--- config.mk ---
export PLATFORM = asap7
export DESIGN_NAME = mult_div_ctrl_flat
export DESIGN_NICKNAME = d
export VERILOG_FILES = /design/src/rtl/mips_pkg.sv /design/src/rtl/mult_div_ctrl_if.sv /design/src/rtl/mult_div_ctrl.sv /design/src/flat_wrapper.sv
export SDC_FILE = /design/constraint.sdc
export NUM_CORES = 1
export LEC_CHECK = 0
export BUFFER_PORTS_ARGS = -buffer_cell BUFx2_ASAP7_75t_R
export CAP_MARGIN = 10
export CELL_PAD_IN_SITES_DETAIL_PLACEMENT = 0
export CELL_PAD_IN_SITES_GLOBAL_PLACEMENT = 1
export CORE_MARGIN = 1.2
export CORE_UTILIZATION = 40
export CORNER = WC
export CTS_BUF_LIST = BUFx16f_ASAP7_75t_R
export DETAILED_ROUTE_END_ITERATION = 16
export PLACE_DENSITY = 0.71
export SLEW_MARGIN = 5
export SYNTH_ARGS = -nofsm -noshare
export SYNTH_HDL_FRONTEND = slang
export SYNTH_SLANG_ARGS = --single-unit
--- constraint.sdc ---
# times in ps, capacitances in fF
create_clock -name clk -period 1460 [get_ports clk]
set_input_delay 292 -clock clk [delete_from_list [all_inputs] [get_ports clk]]
set_output_delay 292 -clock clk [all_outputs]
set_load 0.5 [all_outputs]
--- src/rtl/mips_pkg.sv ---
// Shared definitions for the multicycle MIPS core: funct codes, word width and
// the multiply/divide sequencer state encoding.
package mips_pkg;

    localparam int unsigned WORD_W = 32;

    localparam logic [5:0] FUNCT_MFHI = 6'h10;
    localparam logic [5:0] FUNCT_MFLO = 6'h12;
    localparam logic [5:0] FUNCT_MULT = 6'h18;
    localparam logic [5:0] FUNCT_DIV  = 6'h1A;

    typedef enum logic [2:0] {
        MD_IDLE  = 3'd0,
        MD_MUL   = 3'd1,
        MD_DIV   = 3'd2,
        MD_DONE  = 3'd3,
        MD_DZERO = 3'd4
    } md_state_t;

endpackage

--- src/rtl/mult_div_ctrl_if.sv ---
// Handshake and result bus between the main control unit (master) and the
// multiply/divide sequencer (slave).
interface mult_div_ctrl_if
    import mips_pkg::*;
#(
    parameter int unsigned WIDTH = WORD_W
);
    logic             start_mult;
    logic             start_div;
    logic [WIDTH-1:0] a;
    logic [WIDTH-1:0] b;
    logic             busy;
    logic             done;
    logic             div_zero;
    logic [WIDTH-1:0] hi;
    logic [WIDTH-1:0] lo;

    modport master (
        output start_mult, start_div, a, b,
        input  busy, done, div_zero, hi, lo
    );

    modport slave (
        input  start_mult, start_div, a, b,
        output busy, done, div_zero, hi, lo
    );
endinterface

--- src/rtl/mult_div_ctrl.sv ---
// Iterative signed MULT/DIV sequencer owning HI/LO. Works on magnitudes with a
// shift-add / restoring shift-subtract step per cycle; signs are fixed on exit.
module mult_div_ctrl
    import mips_pkg::*;
#(
    parameter int unsigned WIDTH = WORD_W
) (
    input logic            clk,
    input logic            reset,
    mult_div_ctrl_if.slave bus
);
    localparam int unsigned CW = $clog2(WIDTH);

    md_state_t          state_q, state_d;
    logic [CW-1:0]      cnt_q, cnt_d;
    // Multiply: {partial product, multiplier}; divide: {remainder, dividend/quotient}.
    logic [2*WIDTH-1:0] acc_q, acc_d;
    logic [WIDTH-1:0]   opnd_q, opnd_d;
    logic               sign_q, sign_d;
    logic               dsign_q, dsign_d;
    logic [WIDTH-1:0]   hi_q, hi_d;
    logic [WIDTH-1:0]   lo_q, lo_d;

    logic [WIDTH:0]     add_sum;
    logic [WIDTH:0]     shifted;
    logic [WIDTH:0]     sub_diff;
    logic [2*WIDTH-1:0] mul_step;
    logic [2*WIDTH-1:0] div_step;
    logic               last;

    function automatic logic [WIDTH-1:0] abs_neg(input logic [WIDTH-1:0] x, input logic neg);
        return neg ? -x : x;
    endfunction

    always_comb begin
        add_sum  = {1'b0, acc_q[2*WIDTH-1:WIDTH]} + {1'b0, (acc_q[0] ? opnd_q : '0)};
        mul_step = {add_sum, acc_q[WIDTH-1:1]};
        shifted  = acc_q[2*WIDTH-1:WIDTH-1];
        sub_diff = shifted - {1'b0, opnd_q};
        // Borrow out means the divisor did not fit: restore and shift in a 0.
        div_step = sub_diff[WIDTH] ? {shifted[WIDTH-1:0], acc_q[WIDTH-2:0], 1'b0}
                                   : {sub_diff[WIDTH-1:0], acc_q[WIDTH-2:0], 1'b1};
        last     = (cnt_q == CW'(WIDTH - 1));
    end

    always_comb begin
        state_d = state_q;
        cnt_d   = cnt_q;
        acc_d   = acc_q;
        opnd_d  = opnd_q;
        sign_d  = sign_q;
        dsign_d = dsign_q;
        hi_d    = hi_q;
        lo_d    = lo_q;
        unique case (state_q)
            MD_MUL: begin
                acc_d = mul_step;
                cnt_d = cnt_q + 1'b1;
                if (last) begin
                    state_d      = MD_DONE;
                    {hi_d, lo_d} = sign_q ? -mul_step : mul_step;
                end
            end
            MD_DIV: begin
                acc_d = div_step;
                cnt_d = cnt_q + 1'b1;
                if (last) begin
                    state_d = MD_DONE;
                    lo_d    = abs_neg(div_step[WIDTH-1:0], sign_q);
                    hi_d    = abs_neg(div_step[2*WIDTH-1:WIDTH], dsign_q);
                end
            end
            default: begin
                state_d = MD_IDLE;
                if (bus.start_mult) begin
                    state_d = MD_MUL;
                    cnt_d   = '0;
                    acc_d   = {{WIDTH{1'b0}}, abs_neg(bus.b, bus.b[WIDTH-1])};
                    opnd_d  = abs_neg(bus.a, bus.a[WIDTH-1]);
                    sign_d  = bus.a[WIDTH-1] ^ bus.b[WIDTH-1];
                end else if (bus.start_div) begin
                    if (bus.b == '0) begin
                        state_d = MD_DZERO;
                    end else begin
                        state_d = MD_DIV;
                        cnt_d   = '0;
                        acc_d   = {{WIDTH{1'b0}}, abs_neg(bus.a, bus.a[WIDTH-1])};
                        opnd_d  = abs_neg(bus.b, bus.b[WIDTH-1]);
                        sign_d  = bus.a[WIDTH-1] ^ bus.b[WIDTH-1];
                        dsign_d = bus.a[WIDTH-1];
                    end
                end
            end
        endcase
    end

    always_ff @(posedge clk or posedge reset) begin
        if (reset) begin
            state_q <= MD_IDLE;
            cnt_q   <= '0;
            acc_q   <= '0;
            opnd_q  <= '0;
            sign_q  <= 1'b0;
            dsign_q <= 1'b0;
            hi_q    <= '0;
            lo_q    <= '0;
        end else begin
            state_q <= state_d;
            cnt_q   <= cnt_d;
            acc_q   <= acc_d;
            opnd_q  <= opnd_d;
            sign_q  <= sign_d;
            dsign_q <= dsign_d;
            hi_q    <= hi_d;
            lo_q    <= lo_d;
        end
    end

    assign bus.busy     = (state_q == MD_MUL) || (state_q == MD_DIV);
    assign bus.done     = (state_q == MD_DONE);
    assign bus.div_zero = (state_q == MD_DZERO);
    assign bus.hi       = hi_q;
    assign bus.lo       = lo_q;

endmodule

--- src/flat_wrapper.sv ---
// flat-port wrapper written by rule: the top's interface ports become plain ports
module mult_div_ctrl_flat import mips_pkg::*;
#(
    parameter int unsigned WIDTH = WORD_W
)
  (clk, reset, bus_start_mult, bus_start_div, bus_a, bus_b, bus_busy, bus_done, bus_div_zero, bus_hi, bus_lo);
  mult_div_ctrl_if #(.WIDTH(WIDTH)) bus_i ();
  input logic clk;
  input logic reset;
  input wire logic [$bits(bus_i.start_mult)-1:0] bus_start_mult;
  input wire logic [$bits(bus_i.start_div)-1:0] bus_start_div;
  input wire logic [$bits(bus_i.a)-1:0] bus_a;
  input wire logic [$bits(bus_i.b)-1:0] bus_b;
  output wire logic [$bits(bus_i.busy)-1:0] bus_busy;
  output wire logic [$bits(bus_i.done)-1:0] bus_done;
  output wire logic [$bits(bus_i.div_zero)-1:0] bus_div_zero;
  output wire logic [$bits(bus_i.hi)-1:0] bus_hi;
  output wire logic [$bits(bus_i.lo)-1:0] bus_lo;
  assign bus_i.start_mult = bus_start_mult;
  assign bus_i.start_div = bus_start_div;
  assign bus_i.a = bus_a;
  assign bus_i.b = bus_b;
  assign bus_busy = bus_i.busy;
  assign bus_done = bus_i.done;
  assign bus_div_zero = bus_i.div_zero;
  assign bus_hi = bus_i.hi;
  assign bus_lo = bus_i.lo;
  mult_div_ctrl #(.WIDTH(WIDTH)) u_core (.clk(clk), .reset(reset), .bus(bus_i));
endmodule
== Word-level counts from Yosys, hierarchy flattened ==
Index checks and enable logic that the tools add are counted.
Word-level totals
  flip-flop bits (word level): 170
  output and inout bits: 67
  logic and storage cells: 75
Cells by class
  add/sub/neg operators: 8
  equal/unequal tests: 11
  mux-type cells: 32
  bitwise gates (word level): 4
  reductions and logical operators: 12
Operators with widths (number)
  32-bit two-way mux: 12
  64-bit two-way mux: 5
  32-bit negation: 4
  32-bit one-hot mux with 2 select lines: 2
  64-bit one-hot mux with 2 select lines: 1
  64-bit negation: 1
  32-bit by 32-bit adder with 33-bit output: 1
  33-bit by 32-bit subtractor with 33-bit output: 1
  32-bit zero test: 1
  5-bit two-way mux: 4
  3-bit two-way mux: 5
  3-bit by 2-bit equality test with 1-bit output, second input constant: 2
  2-bit by 1-bit != test with 1-bit output, second input constant: 3
  3-bit AND reduction: 2
  5-bit by 1-bit adder with 5-bit output, second input constant: 1
  5-bit equality test, second input constant: 1
  4-bit != test, second input constant: 1
  2-bit AND reduction: 2
  4-bit AND reduction: 1
  2-bit nonzero test: 2
  4-bit nonzero test: 1
  3-bit by 1-bit equality test with 1-bit output, second input constant: 1
  3-bit equality test, second input constant: 1
  1-bit two-way mux: 3
  other kinds (7): 9

== Longest topological paths before layout ==
Gate-level depths: netlist of the first run.
  depth after elaboration: 6
  depth in mapped cells: 22
  mapped depth without buffers: 16

== Least setup slack after synthesis of the first run ==
No wires, ideal clock.
  path kind: reg-to-reg
  start: reg u_core.acc_q[0]
  end: reg u_core.hi_q[30], in the netlist u_core.bus.hi[30]
  library setup time: 11.2 ps
  arrival: 1190.9 ps
  required time: 1448.8 ps
  slack: 257.9 ps
  stages on the path, launching flop included: 23
  clock period less this slack: 1202.1 ps
  cell sequence: DFFASRHQNx1 BUFx2 BUFx2 BUFx2 BUFx2 BUFx2 NOR2x1 FAx1 NOR3x1 AO221x1 BUFx2 AOI21x1 AND2x2 XNOR2x2 AND5x1 AND5x1 AND3x1 AND5x1 AO21x1 XNOR2x2 OR3x1 OA211x2 BUFx2
Between the ends
  cells in the longest elaborated chain, start to end: 6
Ends and longest elaborated chain
  from (decl): line mult_div_ctrl.sv:17  | logic [2*WIDTH-1:0] acc_q, acc_d;
  from (signal assigned): line mult_div_ctrl.sv:101  | acc_q <= '0;
  from (signal assigned): line mult_div_ctrl.sv:110  | acc_q <= acc_d;
  32-bit two-way mux (*): line mult_div_ctrl.sv:36  | add_sum = {1'b0, acc_q[2*WIDTH-1:WIDTH]} + {1'b0, (acc_q[0] ? opnd_q : '0)};
  32-bit by 32-bit adder with 33-bit output (*): line mult_div_ctrl.sv:36
  64-bit negation: line mult_div_ctrl.sv:61  | {hi_d, lo_d} = sign_q ? -mul_step : mul_step;
  64-bit two-way mux (*): line mult_div_ctrl.sv:61
  32-bit two-way mux (*): line mult_div_ctrl.sv:59  | if (last) begin
  32-bit one-hot mux with 2 select lines (*): line mult_div_ctrl.sv:55  | unique case (state_q)
  to (signal assigned): line mult_div_ctrl.sv:114  | hi_q <= hi_d;
  to (decl): line mult_div_ctrl.sv:21  | logic [WIDTH-1:0] hi_q, hi_d;
Mark *: on every way between the ends. The rest lies on a longest branch, timed or not. The select of a mux whose other input is x is not followed.
A chain may end at the register's enable or synchronous reset.

== Worst setup path in the final report of the first run ==
  start: in bus_b[0]
  end: reg u_core.opnd_q[19]
Between the ends
  cells in the longest elaborated chain, start to end: 5
  elaborated cells on any way between the ends: 8
  those cells by class: 1 x add/sub; 1 x eq/ne; 4 x mux; 2 x reduce/logical
Ends and longest elaborated chain
  from (decl): line flat_wrapper.sv:13  | input wire logic [$bits(bus_i.b)-1:0] bus_b;
  32-bit negation: line mult_div_ctrl.sv:32  | return neg ? -x : x;
  32-bit two-way mux: line mult_div_ctrl.sv:32
  32-bit two-way mux: line mult_div_ctrl.sv:82  | if (bus.b == '0) begin
  32-bit two-way mux: line mult_div_ctrl.sv:81  | end else if (bus.start_div) begin
  32-bit two-way mux: line mult_div_ctrl.sv:75  | if (bus.start_mult) begin
  to (signal assigned): line mult_div_ctrl.sv:111  | opnd_q <= opnd_d;
  to (decl): line mult_div_ctrl.sv:18  | logic [WIDTH-1:0] opnd_q, opnd_d;
Parallel ways exist; a longest one is shown, timed or not. The select of a mux whose other input is x is not followed.

==> impl_table.tex, run 1 <==
\begin{tabular}{lr}
\hline
Metric & Value \\
\hline
\multicolumn{2}{l}{\textbf{Die}} \\
\quad Die span in y & 31.06 microns \\
\quad Cell row count & 105 \\
\quad Chip width & 31.06 microns \\
\quad Core ar. & 809.8 sq um \\
\quad Starting utilization of the core area & 0.4057 \\
\quad \# IOs & 135 \\
\quad Total Die Area & 964.7 sq um \\
\multicolumn{2}{l}{\textbf{Finish}} \\
\quad FILL cells & 4163 \\
\quad Util after Layout & 0.4314 \\
\quad Layout cell share with drive strength beyond 1 & 0.4154 \\
\quad \# diodes & 0 \\
\quad Area Growth Syn to Fin & 6.337\% \\
\quad Register Area & 64.44 sq um \\
\quad Final Instance Area & 349.4 sq um \\
\quad Final \#Nets & 2847 \\
\quad Footprint of the multi-input gates & 241.0 sq um \\
\multicolumn{2}{l}{\textbf{Logic synthesis}} \\
\quad Share of Yosys cell area claimed by the top area cell type & 0.1961 \\
\quad Synth async-reset ratio & 1.000 \\
\quad Number of instances in the synthesized netlist & 2614 \\
\quad FF+latch count, synth & 170 \\
\quad Synth top area cells & DFFASRHQNx1\_ASAP7\_75t\_R 20\%, XNOR2x2\_ASAP7\_75t\_R 11\%, AO21x1\_ASAP7\_75t\_R 6.3\% \\
\quad Number of synthesis warnings & 1 \\
\quad Mean post-synth cell area & 0.1257 sq um \\
\quad Yosys cell types & 42 \\
\quad Post-synthesis cell type with the largest combined area & DFFASRHQNx1\_ASAP7\_75t\_R \\
\quad Total standard cell area after synthesis & 328.6 sq um \\
\quad Part of the Yosys area used for sequential elements & 0.1961 \\
\quad Top\_reg\_cell synth & DFFASRHQNx1\_ASAP7\_75t\_R \\
\multicolumn{2}{l}{\textbf{Power and ir drop}} \\
\quad Part of the power in registers & 0.153 \\
\quad Lkg Pwr & 3796 nW \\
\quad Portion of total power attributed to the clock network & 0.084 \\
\quad Proportion of total power due to net switching & 0.4821 \\
\quad Largest vdd supply drop & 0.001903 V \\
\quad Combinational group share of total power & 0.763 \\
\quad Internal power summed over all cells & 0.7430 mW \\
\quad Switch Pwr & 0.6952 mW \\
\quad Cell area power density & 4127 nW/um\^{}2 \\
\multicolumn{2}{l}{\textbf{GRT}} \\
\quad Number of global-route vias before repair & 23590 \\
\quad Total routing usage reported by global routing & 0.1233 \\
\quad Total global routing overflow & 0 \\
\quad Pin count of the biggest net entering global routing & 78 \\
\quad First-pass GRT wire length & 14.71 mm \\
\multicolumn{2}{l}{\textbf{Route}} \\
\quad Routed M2 length & 3.853 mm \\
\quad DRC violation count after routing & 0 \\
\quad Vias after detailed routing & 27900 \\
\quad Routed wire length per instance & 3.363 microns \\
\quad Wire length reported by the detailed router & 10.27 mm \\
\quad Routed Antenna Nets & 0 \\
\quad Highest metal used & M5 \\
\quad M3 wire len & 5.008 mm \\
\quad Number of design-rule violations left by the first detailed-router iteration & 698 \\
\quad Vias per inst & 9.137 \\
\quad First-pass iteration count of the detailed router & 4 \\
\quad M4 WL & 1.206 mm \\
\multicolumn{2}{l}{\textbf{Clock tree}} \\
\quad Bufs on Longest Clock Path & 2 \\
\quad Clock root cell & BUFx16f\_ASAP7\_75t\_R \\
\quad Number of post-CTS setup repair buffers & 0 \\
\quad Clock transition at the register clock pins on the worst setup and hold paths after CTS & 20 ps \\
\quad Post-CTS resize count & 0 \\
\quad Hold buffers post-CTS & 0 \\
\quad Clk sink count & 170 \\
\quad H-tree depth reported by CTS & 4 \\
\quad Worst skew pair latency & 90 ps \\
\quad TritonCTS clock tree & done \\
\quad Clock buffers created by TritonCTS & 17 \\
\multicolumn{2}{l}{\textbf{Run}} \\
\quad Max-cap violations & 0 \\
\multicolumn{2}{l}{\textbf{Worst setup path}} \\
\quad Critical R2R Capture & u\_core.bus.hi[28]\$\_DFFE\_PP0P\_ \\
\quad Critical path endpoint & u\_core.opnd\_q[19]\$\_DFFE\_PP0P\_ \\
\quad Worst Setup End Kind & register \\
\quad Kind of launch point of the worst setup path & input pin \\
\quad Cell depth of the worst flop-to-flop path & 13 \\
\quad Data arrival, critical path & 1319 ps \\
\quad Setup CP Type & in -> reg \\
\quad Slack of the worst reg-to-reg path & 194 ps \\
\quad Launch point of the worst reg-to-reg path & u\_core.acc\_q[41]\$\_DFFE\_PP0P\_ \\
\quad Endpoint required time on the critical path & 1506 ps \\
\quad Timing startpoint of the critical path & bus\_b[0] \\
\quad Max FO, Critical Path & 38 \\
\multicolumn{2}{l}{\textbf{Place}} \\
\quad Weighted congestion at the end of routability-driven global placement & 0.6441 \\
\quad Count of port buffers added during placement & 134 \\
\quad Post-place instance area & 342.3 sq um \\
\quad Final HPWL DP & 8.075 mm \\
\multicolumn{2}{l}{\textbf{STA}} \\
\quad Slew headroom & 0.06376 \\
\quad Setup TNS after final layout & 0 ps \\
\quad Setup violators final & 0 \\
\quad Time the worst path needs with I/O delays and setup & 1273 ps \\
\quad Achievable Freq & 785.8 MHz \\
\quad Final Hold Fails & 0 \\
\quad Share of the clock period used by the worst path after layout & 0.8716 \\
\quad Actual slew at the worst max-slew pin & 299.6 ps \\
\quad Clock tree skew after final layout & 9.491 ps \\
\quad Unrepaired setup endpoints after global routing & false \\
\quad Final Slew Violations & 0 \\
\multicolumn{2}{l}{\textbf{Status}} \\
\quad Status & finished clean \\
\multicolumn{2}{l}{\textbf{Worst hold path}} \\
\quad Class of the tightest hold or removal check & reg -> reg \\
\hline
\end{tabular}
-- critical path, cell delays in order --
cell	delay [ps]
BUFx2_ASAP7_75t_R	35
OR5x1_ASAP7_75t_R	87
OR5x1_ASAP7_75t_R	101
OR5x1_ASAP7_75t_R	100
OR5x1_ASAP7_75t_R	88
OR3x1_ASAP7_75t_R	68
OR5x1_ASAP7_75t_R	94
OR4x1_ASAP7_75t_R	73
OR3x1_ASAP7_75t_R	57
AND2x2_ASAP7_75t_R	63
OA21x2_ASAP7_75t_R	117
OA211x2_ASAP7_75t_R	108
AOI21x1_ASAP7_75t_R	21
-- metal layers --
| metal | GRT usage | vias to the layer above |
|---|---|---|
| M6 | 0 | 0 |
| M7 | 0 | - |
| M2 | 0.2886 | 16010 |
| M5 | 0.01853 | 0 |
| M4 | 0.03890 | 181 |
| M1 | - | 9647 |
| M3 | 0.2515 | 2054 |
-- synth_stat cells, types with 40 or more instances --
| library cell | number |
|---|---|
| AO21x1_ASAP7_75t_R | 235 |
| XNOR2x2_ASAP7_75t_R | 229 |
| BUFx2_ASAP7_75t_R | 206 |
| INVx1_ASAP7_75t_R | 179 |
| DFFASRHQNx1_ASAP7_75t_R | 170 |
| AND2x2_ASAP7_75t_R | 163 |
| NAND2x1_ASAP7_75t_R | 148 |
| OA21x2_ASAP7_75t_R | 147 |
| OR3x1_ASAP7_75t_R | 110 |
| OA211x2_ASAP7_75t_R | 105 |
| AND3x1_ASAP7_75t_R | 90 |
| NOR2x1_ASAP7_75t_R | 82 |
| XOR2x2_ASAP7_75t_R | 77 |
| AOI21x1_ASAP7_75t_R | 70 |
| OR2x2_ASAP7_75t_R | 58 |
| AND4x1_ASAP7_75t_R | 53 |
| OAI21x1_ASAP7_75t_R | 51 |
| OR4x1_ASAP7_75t_R | 40 |
-- sequential cells by signal, indices dropped and copies added (netlist names) --
| register | flops |
|---|---|
| u_core.dsign_q | 1 |
| u_core.bus.lo | 32 |
| u_core.acc_q | 64 |
| u_core.bus.hi | 32 |
| u_core.sign_q | 1 |
| u_core.state_q | 3 |
| u_core.cnt_q | 5 |
| u_core.opnd_q | 32 |
-- layout make-up --
cell class,count,area share
Multi-Input combinational cell,2055,0.6899
Sequential cell,170,0.1845
Timing Repair Buffer,183,0.03935
Inverter,180,0.02274
Tap cell,263,0.02195
Tie cell,170,0.02128
Clock buffer,17,0.01561
Clock inverter,15,0.004757
-- worst min-delay path by stage --
stage	start	end	slack, ps	cells past startpoint
final	u_core.bus.lo[2]$_DFFE_PP0P_	u_core.bus.lo[2]$_DFFE_PP0P_	83	1
after global placement	u_core.bus.lo[25]$_DFFE_PP0P_	u_core.bus.lo[25]$_DFFE_PP0P_	84	1
after global routing	u_core.bus.hi[12]$_DFFE_PP0P_	u_core.bus.hi[12]$_DFFE_PP0P_	87	1
after floorplan	u_core.bus.hi[19]$_DFFE_PP0P_	u_core.bus.hi[19]$_DFFE_PP0P_	79	1
after detailed placement	u_core.bus.lo[2]$_DFFE_PP0P_	u_core.bus.lo[2]$_DFFE_PP0P_	83	1
after CTS	u_core.bus.lo[2]$_DFFE_PP0P_	u_core.bus.lo[2]$_DFFE_PP0P_	83	1
-- per-stage QoR --
stage	instances	hold WS [ps]	setup WS, ps	power [mW]
finish	3053	82.73	187.4	1.442
global route	3053	86.85	170.4	1.484
CTS	3053	83.27	202.3	1.426
detailed placement	3021	83.49	110.2	1.304
global placement	3021	84.14	129.5	1.294
floorplan	2783	79.04	257.9	1.162
-- cells in the final DEF (no fill, tap or decap), drive strengths merged, types with 18 or more instances in the layout --
cell       instances
NAND3             25
OR4               40
XOR2              77
TIEHI            170
OA31              27
OA222             18
OAI21             51
XNOR2            229
INV              194
AND3              90
AO21             235
AOI211            24
OR3              110
NAND2            148
NOR2              82
NOR3              27
AO31              20
AO22              19
OAI22             20
AND2             163
AOI21             70
AND5              26
OR2               58
OR5               36
OA21             147
AO222             35
AND4              53
MAJ               25
OA211            105
DFFASRHQN        170
BUF              200
AO221             20
-- power by group through the flow --
stage | clock network [mW] | registers [mW] | logic (mW)
2_1_floorplan | 0 | 0.156 | 1.01
3_3_place_gp | 0 | 0.220 | 1.07
3_5_place_dp | 0 | 0.221 | 1.08
4_1_cts | 0.121 | 0.219 | 1.09
5_1_grt | 0.125 | 0.223 | 1.14
6_report | 0.121 | 0.221 | 1.10
-- cell families (layout without fill, tap and decap cells) --
kind of cell / count (synthesis) / after routing / synth area share
adder cells (fa/ha/maj): 27 / 27 / 0.01123
XOR/XNOR: 306 / 306 / 0.1494
other: 1 / 170 / 0.0001331
AND/OR/NAND/NOR: 858 / 858 / 0.2496
buffers and inverters: 388 / 395 / 0.07025
AO/OA/AOI/OAI: 864 / 864 / 0.3233
flip-flops: 170 / 170 / 0.1961
No activity file was read; power rests on OpenSTA's default activity.
==> run 2: changes to the inputs <==
- CORE_MARGIN: 1.2 -> unset
- PLACE_DENSITY: 0.71 -> 0.74
- clock period: 1460 -> 1050 ps (I/O delays scaled with it)
==> run 2 against run 1 <==
Net effect:
- cell area increased by 3.7%
- die area decreased by 2.6%
- cell count increased by 5.3%
- non-clock buffer count increased by 162
- core utilization increased by 1.5 points
- worst hold slack improved by 1.7 ps
- sequential share of layout area decreased by 0.66 points
- setup slack got worse by 160 ps
- critical path type is now reg -> reg
==> impl_table.tex, run 2 (synthesis results as in run 1) <==
\begin{tabular}{lr}
\hline
Metric & Value \\
\hline
\multicolumn{2}{l}{\textbf{STA}} \\
\quad Clock tree skew after final layout & 8.635 ps \\
\quad Achievable Freq & 974.8 MHz \\
\quad Slew headroom & 0.1614 \\
\quad Unrepaired setup endpoints after global routing & false \\
\quad Time the worst path needs with I/O delays and setup & 1026 ps \\
\quad Share of the clock period used by the worst path after layout & 0.9770 \\
\quad Setup violators final & 0 \\
\quad Actual slew at the worst max-slew pin & 268.3 ps \\
\quad Final Slew Violations & 0 \\
\quad Post-route setup slack & 24.17 ps \\
\quad Final Hold Fails & 0 \\
\multicolumn{2}{l}{\textbf{Finish}} \\
\quad Leading cell type in the layout, fill and taps excluded & BUFx2\_ASAP7\_75t\_R \\
\quad Post-layout instance count excluding filler cells & 3215 \\
\quad Largest reg by FF count & u\_core.acc\_q \\
\quad Util after Layout & 0.4466 \\
\quad Number of flip-flops in the largest register & 64 \\
\quad FILL cells & 4145 \\
\quad Layout cell share with drive strength beyond 1 & 0.4475 \\
\quad Area Growth Syn to Fin & 10.29\% \\
\quad \# diodes & 0 \\
\quad Final \#Nets & 3009 \\
\quad Leading cell types in the layout, fill and taps excluded & 314 x BUFx2\_ASAP7\_75t\_R, 233 x AO21x1\_ASAP7\_75t\_R, 229 x XNOR2x2\_ASAP7\_75t\_R, 178 x INVx1\_ASAP7\_75t\_R \\
\multicolumn{2}{l}{\textbf{Power and ir drop}} \\
\quad Total Power Consumption & 2.052 mW \\
\quad Internal power summed over all cells & 1.074 mW \\
\quad Cell area power density & 5663 nW/um\^{}2 \\
\quad Lkg Pwr & 4030 nW \\
\quad Largest vdd supply drop & 0.002277 V \\
\quad Combinational group share of total power & 0.797 \\
\quad Proportion of total power due to net switching & 0.4745 \\
\quad Part of the power in registers & 0.122 \\
\quad Switch Pwr & 0.9737 mW \\
\quad Portion of total power attributed to the clock network & 0.080 \\
\multicolumn{2}{l}{\textbf{Clock tree}} \\
\quad Worst skew pair latency & 89 ps \\
\quad Bufs on Longest Clock Path & 2 \\
\quad Clock root cell & BUFx16f\_ASAP7\_75t\_R \\
\quad Number of post-CTS setup repair buffers & 0 \\
\quad Hold buffers post-CTS & 0 \\
\quad Post-CTS resize count & 0 \\
\quad Clock transition at the register clock pins on the worst setup and hold paths after CTS & 19 ps \\
\quad H-tree depth reported by CTS & 4 \\
\quad Clock buffers created by TritonCTS & 17 \\
\quad Clk sink count & 170 \\
\quad TritonCTS clock tree & done \\
\multicolumn{2}{l}{\textbf{Route}} \\
\quad DRC violation count after routing & 0 \\
\quad Vias per inst & 8.867 \\
\quad First-pass iteration count of the detailed router & 4 \\
\quad Routed Antenna Nets & 0 \\
\quad Number of design-rule violations left by the first detailed-router iteration & 704 \\
\quad Vias after detailed routing & 28510 \\
\quad Wire length reported by the detailed router & 10.29 mm \\
\quad Routed wire length per instance & 3.200 microns \\
\multicolumn{2}{l}{\textbf{Worst setup path}} \\
\quad Data arrival, critical path & 1078 ps \\
\quad Crit path largest cell delay & 137 ps \\
\quad Endpoint required time on the critical path & 1102 ps \\
\quad Worst Setup End Kind & register \\
\quad Cell chain of the critical path & INVx1 > OA211x2 > OAI22x1 > AOI21x1 > OAI21x1 > OA211x2 > XNOR2x2 > BUFx3 > OR4x1 > AO22x1 > OR4x1 > OR5x1 > AND5x1 > NOR3x1 \\
\quad Setup CP Type & reg -> reg \\
\quad Max FO, Critical Path & 14 \\
\quad Crit path max-delay cell type & DFFASRHQNx1\_ASAP7\_75t\_R \\
\quad Kind of launch point of the worst setup path & register \\
\multicolumn{2}{l}{\textbf{GRT}} \\
\quad Number of global-route vias before repair & 24230 \\
\quad First-pass GRT wire length & 14.75 mm \\
\quad Total global routing overflow & 0 \\
\quad Pin count of the biggest net entering global routing & 79 \\
\quad Total routing usage reported by global routing & 0.1275 \\
\multicolumn{2}{l}{\textbf{Run}} \\
\quad Max-cap violations & 0 \\
\multicolumn{2}{l}{\textbf{Die}} \\
\quad Total Die Area & 940.0 sq um \\
\quad Core ar. & 811.4 sq um \\
\quad Chip width & 30.66 microns \\
\quad \# IOs & 135 \\
\quad Die span in y & 30.66 microns \\
\quad Cell row count & 105 \\
\quad Starting utilization of the core area & 0.4049 \\
\multicolumn{2}{l}{\textbf{Place}} \\
\quad Count of port buffers added during placement & 134 \\
\quad Post-place setup slack & -19.81 ps \\
\quad Weighted congestion at the end of routability-driven global placement & 0.6310 \\
\quad Final HPWL DP & 8.271 mm \\
\quad Post-placement cell count & 3183 \\
\multicolumn{2}{l}{\textbf{Worst hold path}} \\
\quad Class of the tightest hold or removal check & reg -> reg \\
\multicolumn{2}{l}{\textbf{Status}} \\
\quad Status & finished clean \\
\hline
\end{tabular}
run 2: layout make-up:
class | instances | area [sq um] | area share
Sequential cell | 170 | 64.44 | 0.1778
Inverter | 180 | 7.946 | 0.02193
Clock inverter | 15 | 1.691 | 0.004667
Clock buffer | 17 | 5.453 | 0.01505
Tap cell | 263 | 7.669 | 0.02116
Multi-Input combinational cell | 2055 | 241.3 | 0.6658
Tie cell | 170 | 7.436 | 0.02052
Timing Repair Buffer | 345 | 26.48 | 0.07307
run 2: critical path: cells and delay by family, from the launching register on:
family	cells	cell delay, ps
AND/OR/NAND/NOR	5	287
buffers and inverters	2	136
AO/OA/AOI/OAI	6	317
XOR/XNOR	1	96
flip-flops	1	137
run 2: per-stage QoR:
step           setup TNS (ps)  area, sq um  hold WS, ps
6_report                    0        362.4        84.44
5_1_grt                     0        362.4        87.42
4_1_cts                     0        362.4        85.03
3_5_place_dp           -487.0        355.2        84.21
3_3_place_gp           -180.0        355.2        83.35
2_1_floorplan          -5.807        336.5        79.04
run 2: worst paths after layout:
check                           slack, ps                          start  depth (start not counted)                             to
min in group asynchronous             160                          reset                          2    u_core.cnt_q[2]$_DFFE_PP0P_
worst max-delay path                   24   u_core.acc_q[47]$_DFFE_PP0P_                         14  u_core.bus.hi[31]$_DFFE_PP0P_
worst min-delay path                   84  u_core.bus.hi[12]$_DFFE_PP0P_                          1  u_core.bus.hi[12]$_DFFE_PP0P_
max in group asynchronous             689                          reset                          3   u_core.bus.hi[7]$_DFFE_PP0P_
worst max register to register         24   u_core.acc_q[47]$_DFFE_PP0P_                         14  u_core.bus.hi[31]$_DFFE_PP0P_
worst min register to register         84  u_core.bus.hi[12]$_DFFE_PP0P_                          1  u_core.bus.hi[12]$_DFFE_PP0P_
run 2: per-layer routing:
metal  track usage  vias up  routed length (microns)  share of wire
M3          0.2562     2098                     4980           0.48
M5         0.02815        7                      309          0.030
M6       0.0006661        3                       10        0.00097
M2          0.2984    16220                     3755           0.36
M7       0.0006529        -                        6        0.00058
M1               -     9970                        -              -
M4         0.03758      207                     1226           0.12
run 2: power groups by stage:
stage | Combinational (mW) | Clock, mW | Sequential [mW]
finish | 1.64 | 0.165 | 0.251
global route | 1.69 | 0.170 | 0.255
CTS | 1.62 | 0.165 | 0.251
detailed placement | 1.61 | 0 | 0.252
global placement | 1.60 | 0 | 0.253
floorplan | 1.40 | 0 | 0.217
==> run 3: changes to the inputs <==
- CORE_UTILIZATION: 40 -> 46
- PLACE_DENSITY: 0.74 -> 0.83
- TNS_END_PERCENT: unset -> 5
==> run 3 against run 2 <==
Net effect:
- sequential share of layout area shrank 0.096 points
- setup slack improved by 0.62 ps
- non-clock buffer count up 33
- via count rose by 0.86%
- worst hold slack worse by 1.2 ps
- clock power about the same
- clock skew increased by 0.94 ps
- first-iteration DRC count rose by 25%
- critical path type unchanged
==> impl_table.tex, run 3 (synthesis results as in run 1) <==
\begin{tabular}{lr}
\hline
Metric & Value \\
\hline
\multicolumn{2}{l}{\textbf{STA}} \\
\quad Setup violators final & 0 \\
\quad Clock tree skew after final layout & 9.571 ps \\
\quad Actual slew at the worst max-slew pin & 275.0 ps \\
\quad Setup TNS after final layout & 0 ps \\
\quad Achievable Freq & 975.4 MHz \\
\quad Slew headroom & 0.1405 \\
\quad Final Slew Violations & 0 \\
\quad Time the worst path needs with I/O delays and setup & 1025 ps \\
\quad Post-route setup slack & 24.79 ps \\
\quad Share of the clock period used by the worst path after layout & 0.9764 \\
\quad Unrepaired setup endpoints after global routing & false \\
\quad Final Hold Fails & 0 \\
\multicolumn{2}{l}{\textbf{Die}} \\
\quad Chip width & 28.73 microns \\
\quad Die span in y & 28.73 microns \\
\quad Total Die Area & 825.1 sq um \\
\quad Starting utilization of the core area & 0.4655 \\
\quad Core ar. & 705.8 sq um \\
\quad Cell row count & 98 \\
\quad \# IOs & 135 \\
\multicolumn{2}{l}{\textbf{Finish}} \\
\quad FILL cells & 3680 \\
\quad \# diodes & 0 \\
\quad Number of flip-flops in the largest register & 64 \\
\quad Post-layout instance count excluding filler cells & 3230 \\
\quad Leading cell types in the layout, fill and taps excluded & 346 x BUFx2\_ASAP7\_75t\_R, 233 x AO21x1\_ASAP7\_75t\_R, 229 x XNOR2x2\_ASAP7\_75t\_R, 178 x INVx1\_ASAP7\_75t\_R \\
\quad Largest reg by FF count & u\_core.acc\_q \\
\quad Leading cell type in the layout, fill and taps excluded & BUFx2\_ASAP7\_75t\_R \\
\quad Layout cell share with drive strength beyond 1 & 0.4534 \\
\quad Footprint of the multi-input gates & 241.3 sq um \\
\quad Register Area & 64.44 sq um \\
\quad Area Growth Syn to Fin & 10.89\% \\
\quad Final \#Nets & 3042 \\
\quad Final Instance Area & 364.3 sq um \\
\multicolumn{2}{l}{\textbf{Worst setup path}} \\
\quad Setup CP Type & reg -> reg \\
\quad Crit path largest cell delay & 134 ps \\
\quad Worst Setup End Kind & register \\
\quad Data arrival, critical path & 1078 ps \\
\quad Slack of the worst reg-to-reg path & 25 ps \\
\quad Max FO, Critical Path & 11 \\
\quad Cell chain of the critical path & INVx1 > AO22x1 > AO222x2 > OA211x2 > NOR2x1 > OA211x2 > XNOR2x2 > BUFx2 > AOI211x1 > OR4x1 > OR3x1 > OA31x2 > XOR2x2 > OA21x2 \\
\quad Endpoint required time on the critical path & 1103 ps \\
\quad Critical path buffer and inverter count & 2 \\
\quad Kind of launch point of the worst setup path & register \\
\quad Cell occurring most often along the worst timing path & OA211x2\_ASAP7\_75t\_R \\
\quad Crit path max-delay cell type & DFFASRHQNx1\_ASAP7\_75t\_R \\
\quad Kind of cell adding the most delay to the critical path & compound AO/OA/AOI/OAI gates \\
\multicolumn{2}{l}{\textbf{Route}} \\
\quad Number of design-rule violations left by the first detailed-router iteration & 880 \\
\quad Vias after detailed routing & 28760 \\
\quad Routed Antenna Nets & 0 \\
\quad First-pass iteration count of the detailed router & 5 \\
\quad Wire length reported by the detailed router & 9.954 mm \\
\quad Routed wire length per instance & 3.082 microns \\
\quad DRC violation count after routing & 0 \\
\quad Vias per inst & 8.902 \\
\multicolumn{2}{l}{\textbf{Place}} \\
\quad Post-placement cell count & 3199 \\
\quad Final HPWL DP & 8.053 mm \\
\quad Post-place setup slack & -15.65 ps \\
\quad Weighted congestion at the end of routability-driven global placement & 0.6725 \\
\quad Post-place instance area & 357.1 sq um \\
\quad Count of port buffers added during placement & 134 \\
\multicolumn{2}{l}{\textbf{Run}} \\
\quad Max-cap violations & 0 \\
\multicolumn{2}{l}{\textbf{GRT}} \\
\quad First-pass GRT wire length & 14.42 mm \\
\quad Total routing usage reported by global routing & 0.1395 \\
\quad Pin count of the biggest net entering global routing & 77 \\
\quad Total global routing overflow & 0 \\
\quad Number of global-route vias before repair & 24360 \\
\multicolumn{2}{l}{\textbf{Clock tree}} \\
\quad Clk sink count & 170 \\
\quad Number of post-CTS setup repair buffers & 0 \\
\quad Bufs on Longest Clock Path & 2 \\
\quad Hold buffers post-CTS & 0 \\
\quad Clock root cell & BUFx16f\_ASAP7\_75t\_R \\
\quad TritonCTS clock tree & done \\
\quad Worst skew pair latency & 88 ps \\
\quad Clock buffers created by TritonCTS & 17 \\
\quad H-tree depth reported by CTS & 4 \\
\quad Clock transition at the register clock pins on the worst setup and hold paths after CTS & 20 ps \\
\quad Post-CTS resize count & 0 \\
\multicolumn{2}{l}{\textbf{Status}} \\
\quad Status & finished clean \\
\multicolumn{2}{l}{\textbf{Power and ir drop}} \\
\quad Largest vdd supply drop & 0.002478 V \\
\quad Cell area power density & 5688 nW/um\^{}2 \\
\quad Lkg Pwr & 4090 nW \\
\multicolumn{2}{l}{\textbf{Worst hold path}} \\
\quad Class of the tightest hold or removal check & reg -> reg \\
\hline
\end{tabular}
run 3: cell types whose count changed in the layout (fill, tap and decap cells not counted), sizes merged:
cell | previous run | this run
BUF | 362 | 395
INV | 193 | 192
run 3: cell type report:
cell class,instances,share of cell area
multi-input cells,2055,0.6622
repair buffers,378,0.07915
clock inverters,14,0.004922
tie cells,170,0.02041
flip-flops and latches,170,0.1769
well taps,246,0.01969
clock buffers,17,0.01497
inverters,180,0.02181
run 3: through the flow:
stage                     hold WS, ps  total power [mW]    util
after floorplan                 79.04             1.619       -
after global placement          83.26             1.856  0.5059
after detailed placement        83.20             1.874  0.5059
after CTS                       83.01             2.044  0.5162
after global routing            86.80             2.125  0.5162
final                           83.24             2.072  0.5162
run 3: path summary, 6_finish.rpt:
check                                               from                             to  cells after the start
max                         u_core.acc_q[60]$_DFFE_PP0P_  u_core.bus.hi[29]$_DFFE_PP0P_                     14
min                        u_core.bus.hi[19]$_DFFE_PP0P_  u_core.bus.hi[19]$_DFFE_PP0P_                      1
max reg2reg                 u_core.acc_q[60]$_DFFE_PP0P_  u_core.bus.hi[29]$_DFFE_PP0P_                     14
min reg2reg                u_core.bus.hi[19]$_DFFE_PP0P_  u_core.bus.hi[19]$_DFFE_PP0P_                      1
max in group asynchronous                          reset   u_core.bus.lo[3]$_DFFE_PP0P_                      3
min in group asynchronous                          reset    u_core.cnt_q[2]$_DFFE_PP0P_                      2
run 3: power by group:
group	leakage [nW]	internal (mW)	switching, mW	total [mW]
sequential	356	0.185	0.0735	0.259
combinational	3590	0.811	0.832	1.65
clock	144	0.0932	0.0743	0.168
total	4090	1.09	0.980	2.07
run 3: layer usage:
| metal | routed length, microns | GRT usage |
|---|---|---|
| M7 | 0 | 0 |
| M6 | 0 | 0 |
| M5 | 286 | 0.02749 |
| M4 | 1316 | 0.03442 |
| M3 | 4969 | 0.2912 |
| M2 | 3381 | 0.3246 |
